`src/rtl/midori_shared_ctrl.sv`:
```
// Sequencing and I/O control for the 3-share Midori64 round datapath.
// Accepts plaintext shares, applies input whitening to share 1, steps the
// datapath through 15 keyed rounds and one final S-layer period, then captures
// and holds the output-whitened ciphertext shares until the consumer takes them.
// Shares are never recombined here.
module midori_shared_ctrl #(
    parameter int unsigned NL_LAT = 2
) (
    input  logic        clk,
    input  logic        rst_n,

    input  logic        in_valid,
    output logic        in_ready,
    input  logic [63:0] pt_1,
    input  logic [63:0] pt_2,
    input  logic [63:0] pt_3,
    input  logic [63:0] MK0,
    input  logic [63:0] MK1,

    output logic        out_valid,
    input  logic        out_ready,
    output logic [63:0] ct_1,
    output logic [63:0] ct_2,
    output logic [63:0] ct_3,

    output logic        busy,

    output logic        start_sel,
    output logic [3:0]  round,
    output logic [63:0] state_1st,
    output logic [63:0] state_2nd,
    output logic [63:0] state_3rd,
    input  logic [63:0] ciphertext_1,
    input  logic [63:0] ciphertext_2,
    input  logic [63:0] ciphertext_3
);

    // Wide enough to hold 0..NL_LAT, never zero width.
    localparam int unsigned PW = $clog2(NL_LAT + 2);
    localparam logic [PW-1:0] PCNT_LAST = PW'(NL_LAT);
    localparam logic [3:0] LAST_KEYED = 4'd14;

    localparam logic [1:0] IDLE  = 2'd0;
    localparam logic [1:0] ROUND = 2'd1;
    localparam logic [1:0] FINAL = 2'd2;
    localparam logic [1:0] DONE  = 2'd3;

    logic [1:0]    state, state_nxt;
    logic [3:0]    rcnt, rcnt_nxt;
    logic [PW-1:0] pcnt, pcnt_nxt;
    logic          out_valid_nxt;
    logic          capture;
    logic          period_end;
    logic [63:0]   wk;

    assign wk = MK0 ^ MK1;

    // Whitening touches only share 1 so the sharing stays valid.
    assign state_1st = pt_1 ^ wk;
    assign state_2nd = pt_2;
    assign state_3rd = pt_3;

    assign period_end = (pcnt == PCNT_LAST);

    // Next-state, counter and capture decode.
    always_comb begin
        state_nxt     = state;
        rcnt_nxt      = rcnt;
        pcnt_nxt      = pcnt;
        out_valid_nxt = out_valid;
        capture       = 1'b0;
        case (state)
            IDLE: begin
                if (in_valid) begin
                    state_nxt = ROUND;
                    rcnt_nxt  = 4'd0;
                    pcnt_nxt  = '0;
                end
            end
            ROUND: begin
                if (period_end) begin
                    pcnt_nxt = '0;
                    rcnt_nxt = rcnt + 4'd1;
                    if (rcnt == LAST_KEYED) begin
                        state_nxt = FINAL;
                    end
                end else begin
                    pcnt_nxt = pcnt + 1'b1;
                end
            end
            FINAL: begin
                if (period_end) begin
                    pcnt_nxt      = '0;
                    capture       = 1'b1;
                    out_valid_nxt = 1'b1;
                    state_nxt     = DONE;
                end else begin
                    pcnt_nxt = pcnt + 1'b1;
                end
            end
            DONE: begin
                if (out_ready) begin
                    out_valid_nxt = 1'b0;
                    rcnt_nxt      = 4'd0;
                    state_nxt     = IDLE;
                end
            end
            default: begin
                state_nxt = IDLE;
            end
        endcase
    end

    // Control state and counters.
    always_ff @(posedge clk or negedge rst_n) begin
        if (!rst_n) begin
            state     <= IDLE;
            rcnt      <= 4'd0;
            pcnt      <= '0;
            out_valid <= 1'b0;
        end else begin
            state     <= state_nxt;
            rcnt      <= rcnt_nxt;
            pcnt      <= pcnt_nxt;
            out_valid <= out_valid_nxt;
        end
    end

    // Ciphertext capture with output whitening on share 1; held until handshake.
    always_ff @(posedge clk or negedge rst_n) begin
        if (!rst_n) begin
            ct_1 <= 64'd0;
            ct_2 <= 64'd0;
            ct_3 <= 64'd0;
        end else if (capture) begin
            ct_1 <= ciphertext_1 ^ wk;
            ct_2 <= ciphertext_2;
            ct_3 <= ciphertext_3;
        end
    end

    // Datapath steering and status; round must stay constant for a whole period.
    always_comb begin
        in_ready  = (state == IDLE);
        busy      = (state != IDLE);
        start_sel = (state == IDLE);
        round     = 4'd0;
        if (state == ROUND) begin
            round = rcnt;
        end else if (state == FINAL) begin
            round = 4'd15;
        end
    end

endmodule

```
`config.mk`:
```
export PLATFORM = ihp-sg13g2
export DESIGN_NAME = midori_shared_ctrl
export DESIGN_NICKNAME = d
export VERILOG_FILES = /design/src/rtl/midori_shared_ctrl.sv
export SDC_FILE = /design/constraint.sdc
export NUM_CORES = 1
export LEC_CHECK = 0
export BUFFER_PORTS_ARGS = -buffer_cell sg13g2_buf_2
export CAP_MARGIN = 20
export CORE_AREA = 18 18 292 295
export CTS_BUF_LIST = sg13g2_buf_16
export CTS_CLUSTER_DIAMETER = 40
export DETAILED_ROUTE_END_ITERATION = 16
export DIE_AREA = 0 0 310 313
export PLACE_DENSITY = 0.62
export SYNTH_ARGS = -nofsm -noshare
export SYNTH_HDL_FRONTEND = slang
export SYNTH_SLANG_ARGS = --single-unit
```
`constraint.sdc`:
```
create_clock -name clk -period 2.5 [get_ports clk]
set_input_delay 0.125 -clock clk [delete_from_list [all_inputs] [get_ports clk]]
set_output_delay 0.125 -clock clk [all_outputs]
set_load 0.05 [all_outputs]
```
## Word level (Yosys, flattened, before mapping)

Cells that the tools add are included.

- Register bits after elaboration: 201
- Output and inout port bits: 392
- Logic and storage cells: 52

- Add/sub/neg operators: 2
- Eq/ne operators: 10
- Multiplexer cells: 20
- Bitwise gates (word level): 3
- Reductions and logical operators: 10

Operators with widths:

| cell | number |
|---|---|
| XOR 64 bit | 3 |
| two-way mux 4 bit | 5 |
| two-way mux 2 bit | 7 |
| one-hot mux 4 bit (3 select lines) | 1 |
| inequality test 2 bit (second input constant) | 5 |
| one-hot mux 2 bit (4 select lines) | 1 |
| equality test 2 bit (second input constant) | 3 |
| nonzero test 2 bit | 3 |
| AND reduction 5 bit | 1 |
| adder 4 x 1 -> 4 bit (second input constant) | 1 |
| equality test 4 bit (second input constant) | 1 |
| two-way mux 1 bit | 4 |
| one-hot mux 2 bit (2 select lines) | 1 |
| AND reduction 4 bit | 1 |
| AND reduction 3 bit | 1 |
| nonzero test 3 bit | 1 |
| adder 2 x 1 -> 2 bit (second input constant) | 1 |
| equality test 2 x 1 -> 1 bit (second input constant) | 1 |
| logical NOT 2 bit | 1 |
| one-hot mux 1 bit (2 select lines) | 1 |
| AND reduction 2 bit | 1 |
| OR reduction 2 bit | 1 |

## Depth between registers and ports, before layout

Gate-level depths: netlist of the first run.

- Word-level depth: 4
- Gate-level depth with buffers: 8

## Worst setup path after synthesis of the first run

OpenSTA, ideal clock, no wires.

- Kind: reg-to-reg
- Start point: register state[1]
- End point: register rcnt[3]
- Arrival: 1.117 ns
- Required time: 2.381 ns
- Slack: 1.265 ns
- Cell stages (with the launch flop): 6
- Clock period less this slack: 1.235 ns
- Path through: dfrbpq_1 > buf_8 > nor2_1 > a221oi_1 > a21o_1 > a21o_1

- Word-level cells in the longest chain between the ends: 3
- Elaborated cells between the ends (all ways): 9
- Those cells by class: eq/ne: 5; mux: 1; reduce/logical: 3

RTL lines:

| item | line | source |
|---|---|---|
| from (decl) | 48 | `logic [1:0] state, state_nxt;` |
| from (signal assigned) | 122 | `state <= state_nxt;` |
| logical NOT 2 bit * | - |  |
| named net in_ready | 13 | `output logic in_ready,` |
| inequality test 2 bit (no line) or nonzero test 3 bit (tied branches) | - |  |
| AND reduction 4 bit (no line) | - |  |
| to (signal assigned) | 123 | `rcnt <= rcnt_nxt;` |
| to (decl) | 49 | `logic [3:0] rcnt, rcnt_nxt;` |

Mark *: on every way through the listed nets, which the timed path passes. The rest lies on a longest branch.
A chain may end at the register's enable or synchronous reset.

## Worst setup path in the final report of the first run

- Start point: register pcnt[1]
- End point: register ct_2[61]

- Word-level cells in the longest chain between the ends: 3

RTL lines:

| item | line | source |
|---|---|---|
| from (decl) | 50 | `logic [PW-1:0] pcnt, pcnt_nxt;` |
| from (signal assigned) | 124 | `pcnt <= pcnt_nxt;` |
| equality test 2 bit | 63 | `assign period_end = (pcnt == PCNT_LAST);` |
| two-way mux 1 bit | 92 | `if (period_end) begin` |
| two-way mux 1 bit | 72 | `case (state)` |
| to (signal assigned) | 137 | `ct_2 <= ciphertext_2;` |
| to (decl) | 23 | `output logic [63:0] ct_2,` |

Every way passes these cells.

==> results.py, run 1 <==
metrics = {
    "critical_path": {
        "critPathKind": "reg2reg",
        "ff2ff_setup_slack_ns": 0.99,
        "worstPathRequired_ns": 2.64,
        "reg2reg_to": "ct_2[61]$_DFFE_PN0P_",
        "setup.worst_path.end": "ct_2[61]$_DFFE_PN0P_",
        "crit_arrival_ns": 1.65,
        "worst_path_max_delay_cell": "dfrbpq_1",
        "max_stage_delay_ns": 0.23,
        "critPathTopFamily": "buffers and inverters",
        "crit_cells": 7,
        "critPathMaxFanout": 8,
        "regToRegStartpoint": "pcnt[1]$_DFFE_PN0P_",
        "crit_top_cell": "buf_1",
        "worstSetupStartpoint": "pcnt[1]$_DFFE_PN0P_",
        "crit_path_start_kind": "flip-flop",
        "worst-path-buf-inv": 4,
        "path_cells": "nor2b_2 -> nand2_2 -> buf_4 -> buf_1 -> buf_1 -> buf_1 -> mux2_1",
        "cp-end-kind": "flip-flop",
        "r2r_cells": 7,
    },
    "timing": {
        "skew_ns": 0.00555,
        "fmax_ghz": 0.663,
        "drv_fanout": 0,
        "setup-violations-final": 0,
        "slew_viol_final": 0,
        "slew_headroom": 0.893,
        "fin_hold_ws_ns": 0.0389,
        "rsz0062_at_grt": "false",
        "tns_ns": 0,
        "min_period_over_period": 0.603,
        "min_period_ns": 1.51,
        "hold_viol_final": 0,
        "worst_pin_slew_ns": 0.268,
    },
    "global_routing": {
        "antenna_found_initial": 0,
        "grt_pass1_vias": 9403,
        "grt_pass1_wl_um": 80900,
        "grt_overflow": 0,
        "track_usage": 0.0768,
        "grt_max_degree": 9,
    },
    "synthesis": {
        "ys_seq_elements": 201,
        "yosysMostFrequentCell": "dfrbpq_1",
        "synth_cell_type_count": 27,
        "synth_top_area_frac": 0.534,
        "synth_comb_area_leader": "XOR/XNOR gates",
        "yosys_warnings": 1,
        "syn_area_per_cell_sq_um": 21.2,
        "yosys.area.top_type": "dfrbpq_1",
        "synth_ff_type": "dfrbpq_1",
        "syn_area_sq_mm": 0.0184,
        "synth_fp_nets": 1385,
        "synth_commonest_cells": "201 x dfrbpq_1, 132 x buf_1, 129 x mux2_1",
        "netlist_top_cells_area": "dfrbpq_1 53%, mux2_1 13%, xnor2_1 10%",
        "synth-simple-area-share": 0.0389,
        "synth_mux_area_frac": 0.127,
        "seq_area_frac_synth": 0.534,
        "synth_compound_area_frac": 0.0453,
        "synth_xor_area_frac": 0.151,
        "synthCells": 869,
    },
    "clock_network": {
        "cts_root_buffer": "buf_16",
        "clk_latency_ns": 0.26,
        "clk_pin_slew_worst_paths_ns": 0.02,
        "cts_resized": 0,
        "htreeDepth": 3,
        "cts-buffers-inserted": 49,
        "cts_buffer_depth": 3,
        "cts.sinks": 201,
        "cts_tree": "built",
    },
    "die": {
        "rows": 73,
        "coreArea_sq_mm": 0.0755,
        "ios": 908,
        "initial_utilization": 0.244,
        "tap_cells": 0,
        "die_x_um": 310,
        "die_h_um": 313,
        "dieArea_sq_mm": 0.0970,
    },
    "routing": {
        "viasPerCell": 5.45,
        "drt_first_pass_iters": 4,
        "wl_um": 59600,
        "via_count": 8253,
        "drc": 0,
        "wl_per_cell_um": 39.3,
        "drtIter0Drc": 336,
        "ant_nets": 0,
    },
    "final_layout": {
        "nets": 2004,
        "fillerInstances": 4754,
        "ff_latch_area_sq_mm": 0.00985,
        "areaGrowthSynthToFinish_pct": 39.1,
        "drive_gt1_frac": 0.479,
        "antennaDiodeCount": 0,
        "multi_input_area_sq_mm": 0.00668,
    },
    "hold_path": {
        "hold_class": "in2reg",
        "min_path_cells": 2,
    },
    "power": {
        "leakage_nw": 3350,
        "p_per_area_mw_per_mm2": 401,
        "peakVddDrop_mv": 6.81,
    },
    "status": {
        "status": "completed",
    },
    "placement": {
        "io_buffers": 651,
        "gp_congestion": 0.637,
        "hpwlAfterDp_um": 51700,
    },
    "flow_run": {
        "maxCapViolCount": 0,
    },
}
-- where the power goes --
group	switching (mW)	internal (mW)	total, mW
Clock	1.23	3.07	4.31
Sequential	0.0829	4.32	4.40
Combinational	1.01	0.580	1.59
Total	2.32	7.97	10.3
-- stage by stage --
| stage | util | worst slack (ns) | std cells | total power [mW] | cell area, sq um |
|---|---|---|---|---|---|
| after floorplan | - | 1.26 | 869 | 5.58 | 18400 |
| after global placement | 0.306 | 0.984 | 1436 | 6.01 | 23100 |
| after detailed placement | 0.306 | 0.919 | 1436 | 6.02 | 23100 |
| after CTS | 0.339 | 0.927 | 1514 | 10.3 | 25600 |
| after global routing | 0.340 | 0.813 | 1515 | 10.6 | 25600 |
| final | 0.340 | 0.992 | 1515 | 10.3 | 25600 |
-- how the worst min path moves through the flow --
| stage | from | to |
|---|---|---|
| 2_1_floorplan | in_valid | rcnt[2]$_DFFE_PN0P_ |
| 3_3_place_gp | pt_2[11] | state_2nd[11] |
| 3_5_place_dp | pt_2[11] | state_2nd[11] |
| 4_1_cts | ciphertext_3[55] | ct_3[55]$_DFFE_PN0P_ |
| 5_1_grt | ciphertext_2[40] | ct_2[40]$_DFFE_PN0P_ |
| 6_report | in_valid | rcnt[2]$_DFFE_PN0P_ |
-- worst register-to-register path, stage delays in order (launching register included) --
cell and delay [ns]:
dfrbpq_1 0.23, nor2b_2 0.20, nand2_2 0.18, buf_4 0.17, buf_1 0.14, buf_1 0.16, buf_1 0.16, mux2_1 0.15
-- metal layers --
layer	wire length [um]	GRT usage	part of all wire	vias up
Metal1	-	-	-	4178
Metal2	27900	0.160	0.47	3967
Metal3	29600	0.139	0.50	76
Metal4	490	0.00119	0.0082	32
Metal5	1580	0.00767	0.026	-
-- cell usage in the layout (no fill, tap or decap), drive strengths merged --
cell type,n
buf,785
xor2,64
nand2b,3
nand2,71
nor2b,7
a21o,6
inv,29
a221oi,4
dfrbpq,201
xnor2,128
nor2,2
nor4,1
dlygate4sd3,1
nand3,2
o21ai,71
a21oi,5
or3,1
a22oi,1
and3,1
nand3b,1
mux2,129
nor3,2
-- final cells by class --
type	instances	share of cell area
Multi-Input combinational cell	499	0.260
Clock buffer	52	0.0920
Inverter	3	0.000637
Timing Repair Buffer	734	0.256
Clock inverter	26	0.00750
Sequential cell	201	0.384
-- state kept, by name, indices dropped and copies added, names as in the netlist --
name and cells:
out_valid 1, rcnt 4, state 2, ct_1 64
pcnt 2, ct_3 64, ct_2 64
-- kinds of logic after synthesis --
kind of cell    after synthesis
flops                       201
simple gates                 91
buf+inv                     169
xor+xnor                    192
mux                         129
compound gates               87
-- what timing repair did --
action | in CTS | in global routing
endpoints found under the hold margin | 0 | 1
setup buffers | 0 | 0
hold buffers | 0 | 1
(Power assumes the default switching activity.)
==> run 2: changes to the inputs <==
- CORE_AREA: 18 18 292 295 -> 18 18 293 296
- DIE_AREA: 0 0 310 313 -> 0 0 311 314
- PLACE_DENSITY: 0.62 -> 0.61
- clock period: 2.5 -> 1.4 ns (I/O delays scaled with it)
==> run 2 against run 1 <==
Critical path depth fell by 1. Clock power rose by 81%. Setup slack got worse by 0.81 ns. Sequential cell count did not move. Largest cell class unchanged. Highest routed layer unchanged.
==> results.py, run 2 (same netlist as run 1, synthesis figures left out) <==
metrics = {
    "global_routing": {
        "grt_max_degree": 9,
        "antenna_found_initial": 0,
        "grt_overflow": 0,
        "track_usage": 0.0825,
        "grt_pass1_wl_um": 87000,
        "grt_pass1_vias": 9968,
    },
    "routing": {
        "drc": 0,
        "drtIter0Drc": 399,
        "via_count": 8953,
        "viasPerCell": 5.36,
        "wl_per_cell_um": 38.4,
        "drt_first_pass_iters": 5,
        "ant_nets": 0,
        "wl_um": 64200,
    },
    "hold_path": {
        "min-delay-start": "ciphertext_1[30]",
        "min_path_cells": 3,
        "hold_class": "in2reg",
    },
    "final_layout": {
        "final_area_sq_mm": 0.0282,
        "nets": 2157,
        "antennaDiodeCount": 0,
        "top_regs": "ct_1 x64, ct_2 x64, ct_3 x64",
        "drive_gt1_frac": 0.448,
        "areaGrowthSynthToFinish_pct": 52.9,
        "final_common_cell": "buf_2",
        "layout_common_cells": "665 x buf_2, 200 x dfrbpq_1, 142 x dlygate4sd3_1, 129 x mux2_1, 128 x xnor2_1",
        "fillerInstances": 4614,
    },
    "placement": {
        "io_buffers": 651,
        "gp_congestion": 0.636,
        "hpwlAfterDp_um": 52600,
        "place_area_sq_mm": 0.0232,
    },
    "timing": {
        "drv_fanout": 0,
        "min_period_ns": 1.22,
        "slew_viol_final": 0,
        "tns_ns": 0,
        "slew_headroom": 0.884,
        "rsz0062_at_grt": "false",
        "skew_ns": 0.0170,
        "fmax_ghz": 0.823,
        "min_period_over_period": 0.868,
        "hold_viol_final": 0,
        "worst_pin_slew_ns": 0.290,
        "setup-violations-final": 0,
    },
    "die": {
        "rows": 73,
        "die_x_um": 311,
        "ios": 908,
        "initial_utilization": 0.243,
        "tap_cells": 0,
        "dieArea_sq_mm": 0.0977,
        "die_h_um": 314,
        "coreArea_sq_mm": 0.0758,
    },
    "critical_path": {
        "worstSetupStartpoint": "state[1]$_DFFE_PN0P_",
        "regToRegStartpoint": "state[1]$_DFFE_PN0P_",
        "cp-end-kind": "flip-flop",
        "r2r_cells": 6,
        "critPathMaxFanout": 8,
        "crit_arrival_ns": 1.37,
        "crit_path_start_kind": "flip-flop",
        "critPathKind": "reg2reg",
        "worstPathRequired_ns": 1.55,
    },
    "clock_network": {
        "cts_buffer_depth": 3,
        "htreeDepth": 3,
        "clk_pin_slew_worst_paths_ns": 0.02,
        "clk_latency_ns": 0.27,
        "cts-buffers-inserted": 48,
        "cts_root_buffer": "buf_16",
        "cts.sinks": 201,
        "cts_tree": "built",
    },
    "power": {
        "peakVddDrop_mv": 14.4,
        "total_power_mw": 18.8,
        "leakage_nw": 3260,
        "p_per_area_mw_per_mm2": 668,
    },
    "status": {
        "status": "completed",
    },
    "flow_run": {
        "maxCapViolCount": 0,
    },
}
## run 2: changes by cell type in the layout (fill, tap and decap cells not counted), moves of 4 or more
cell           before  now
buf_8               1    5
inv_2               7    3
dlygate4sd3_1       1  142
inv_4               7   12
buf_2             654  665
buf_4               2    6
buf_1              76   70
## run 2: area by class of cell
type	count	area (sq um)	area share
clock inverter	26	212	0.00753
multi-input combinational	499	6680	0.237
clock buffer	52	2360	0.0837
timing repair buffer	888	9060	0.322
inverter	3	16.3	0.000579
sequential	201	9850	0.349
## run 2: per-stage QoR
stage          utilization  setup slack (ns)  hold WS, ns  std cells
6_report             0.372             0.185       0.0421       1669
5_1_grt              0.372            0.0376      0.00169       1669
4_1_cts              0.371            0.0382      0.00104       1664
3_5_place_dp         0.307            0.0637        0.140       1448
3_3_place_gp         0.307             0.128        0.140       1447
2_1_floorplan            -             0.165        0.152        869
## run 2: repair_timing
item | CTS | global route
setup endpoints to repair | 4 | 12
hold buffers | 138 | 4
hold endpoints to repair | 138 | 5
setup buffers | 0 | 1
gates resized for setup | 2 | 8
cloned | 0 | 0
## run 2: final timing paths
| path | end | slack [ns] |
|---|---|---|
| worst max-delay path | ct_3[55]$_DFFE_PN0P_ | 0.18 |
| worst min-delay path | ct_1[30]$_DFFE_PN0P_ | 0.04 |
| worst max register to register | ct_3[55]$_DFFE_PN0P_ | 0.18 |
| worst min register to register | ct_1[10]$_DFFE_PN0P_ | 0.28 |
| max in group asynchronous | rcnt[0]$_DFFE_PN0P_ | 0.75 |
| min in group asynchronous | ct_2[55]$_DFFE_PN0P_ | 0.11 |
## run 2: power breakdown
group,total (mW),internal [mW],switching [mW]
Combinational,3.17,1.30,1.88
Clock,7.78,5.50,2.27
Sequential,7.86,7.71,0.152
Total,18.8,14.5,4.30
## run 2: critical path, stage by stage, from the launching register on
cell and delay [ns]:
dfrbpq_1 0.20, nor2b_2 0.17, nand2_2 0.10, buf_8 0.11, buf_1 0.17, buf_2 0.18, mux2_1 0.16
## run 2: metal layers
layer   share of wire  track usage  wire length, um  up-vias
Metal5         0.0080      0.00236              511        -
Metal4          0.028      0.00496             1810       10
Metal3           0.48        0.142            30600      172
Metal2           0.49        0.185            31300     4285
Metal1              -            -                -     4486
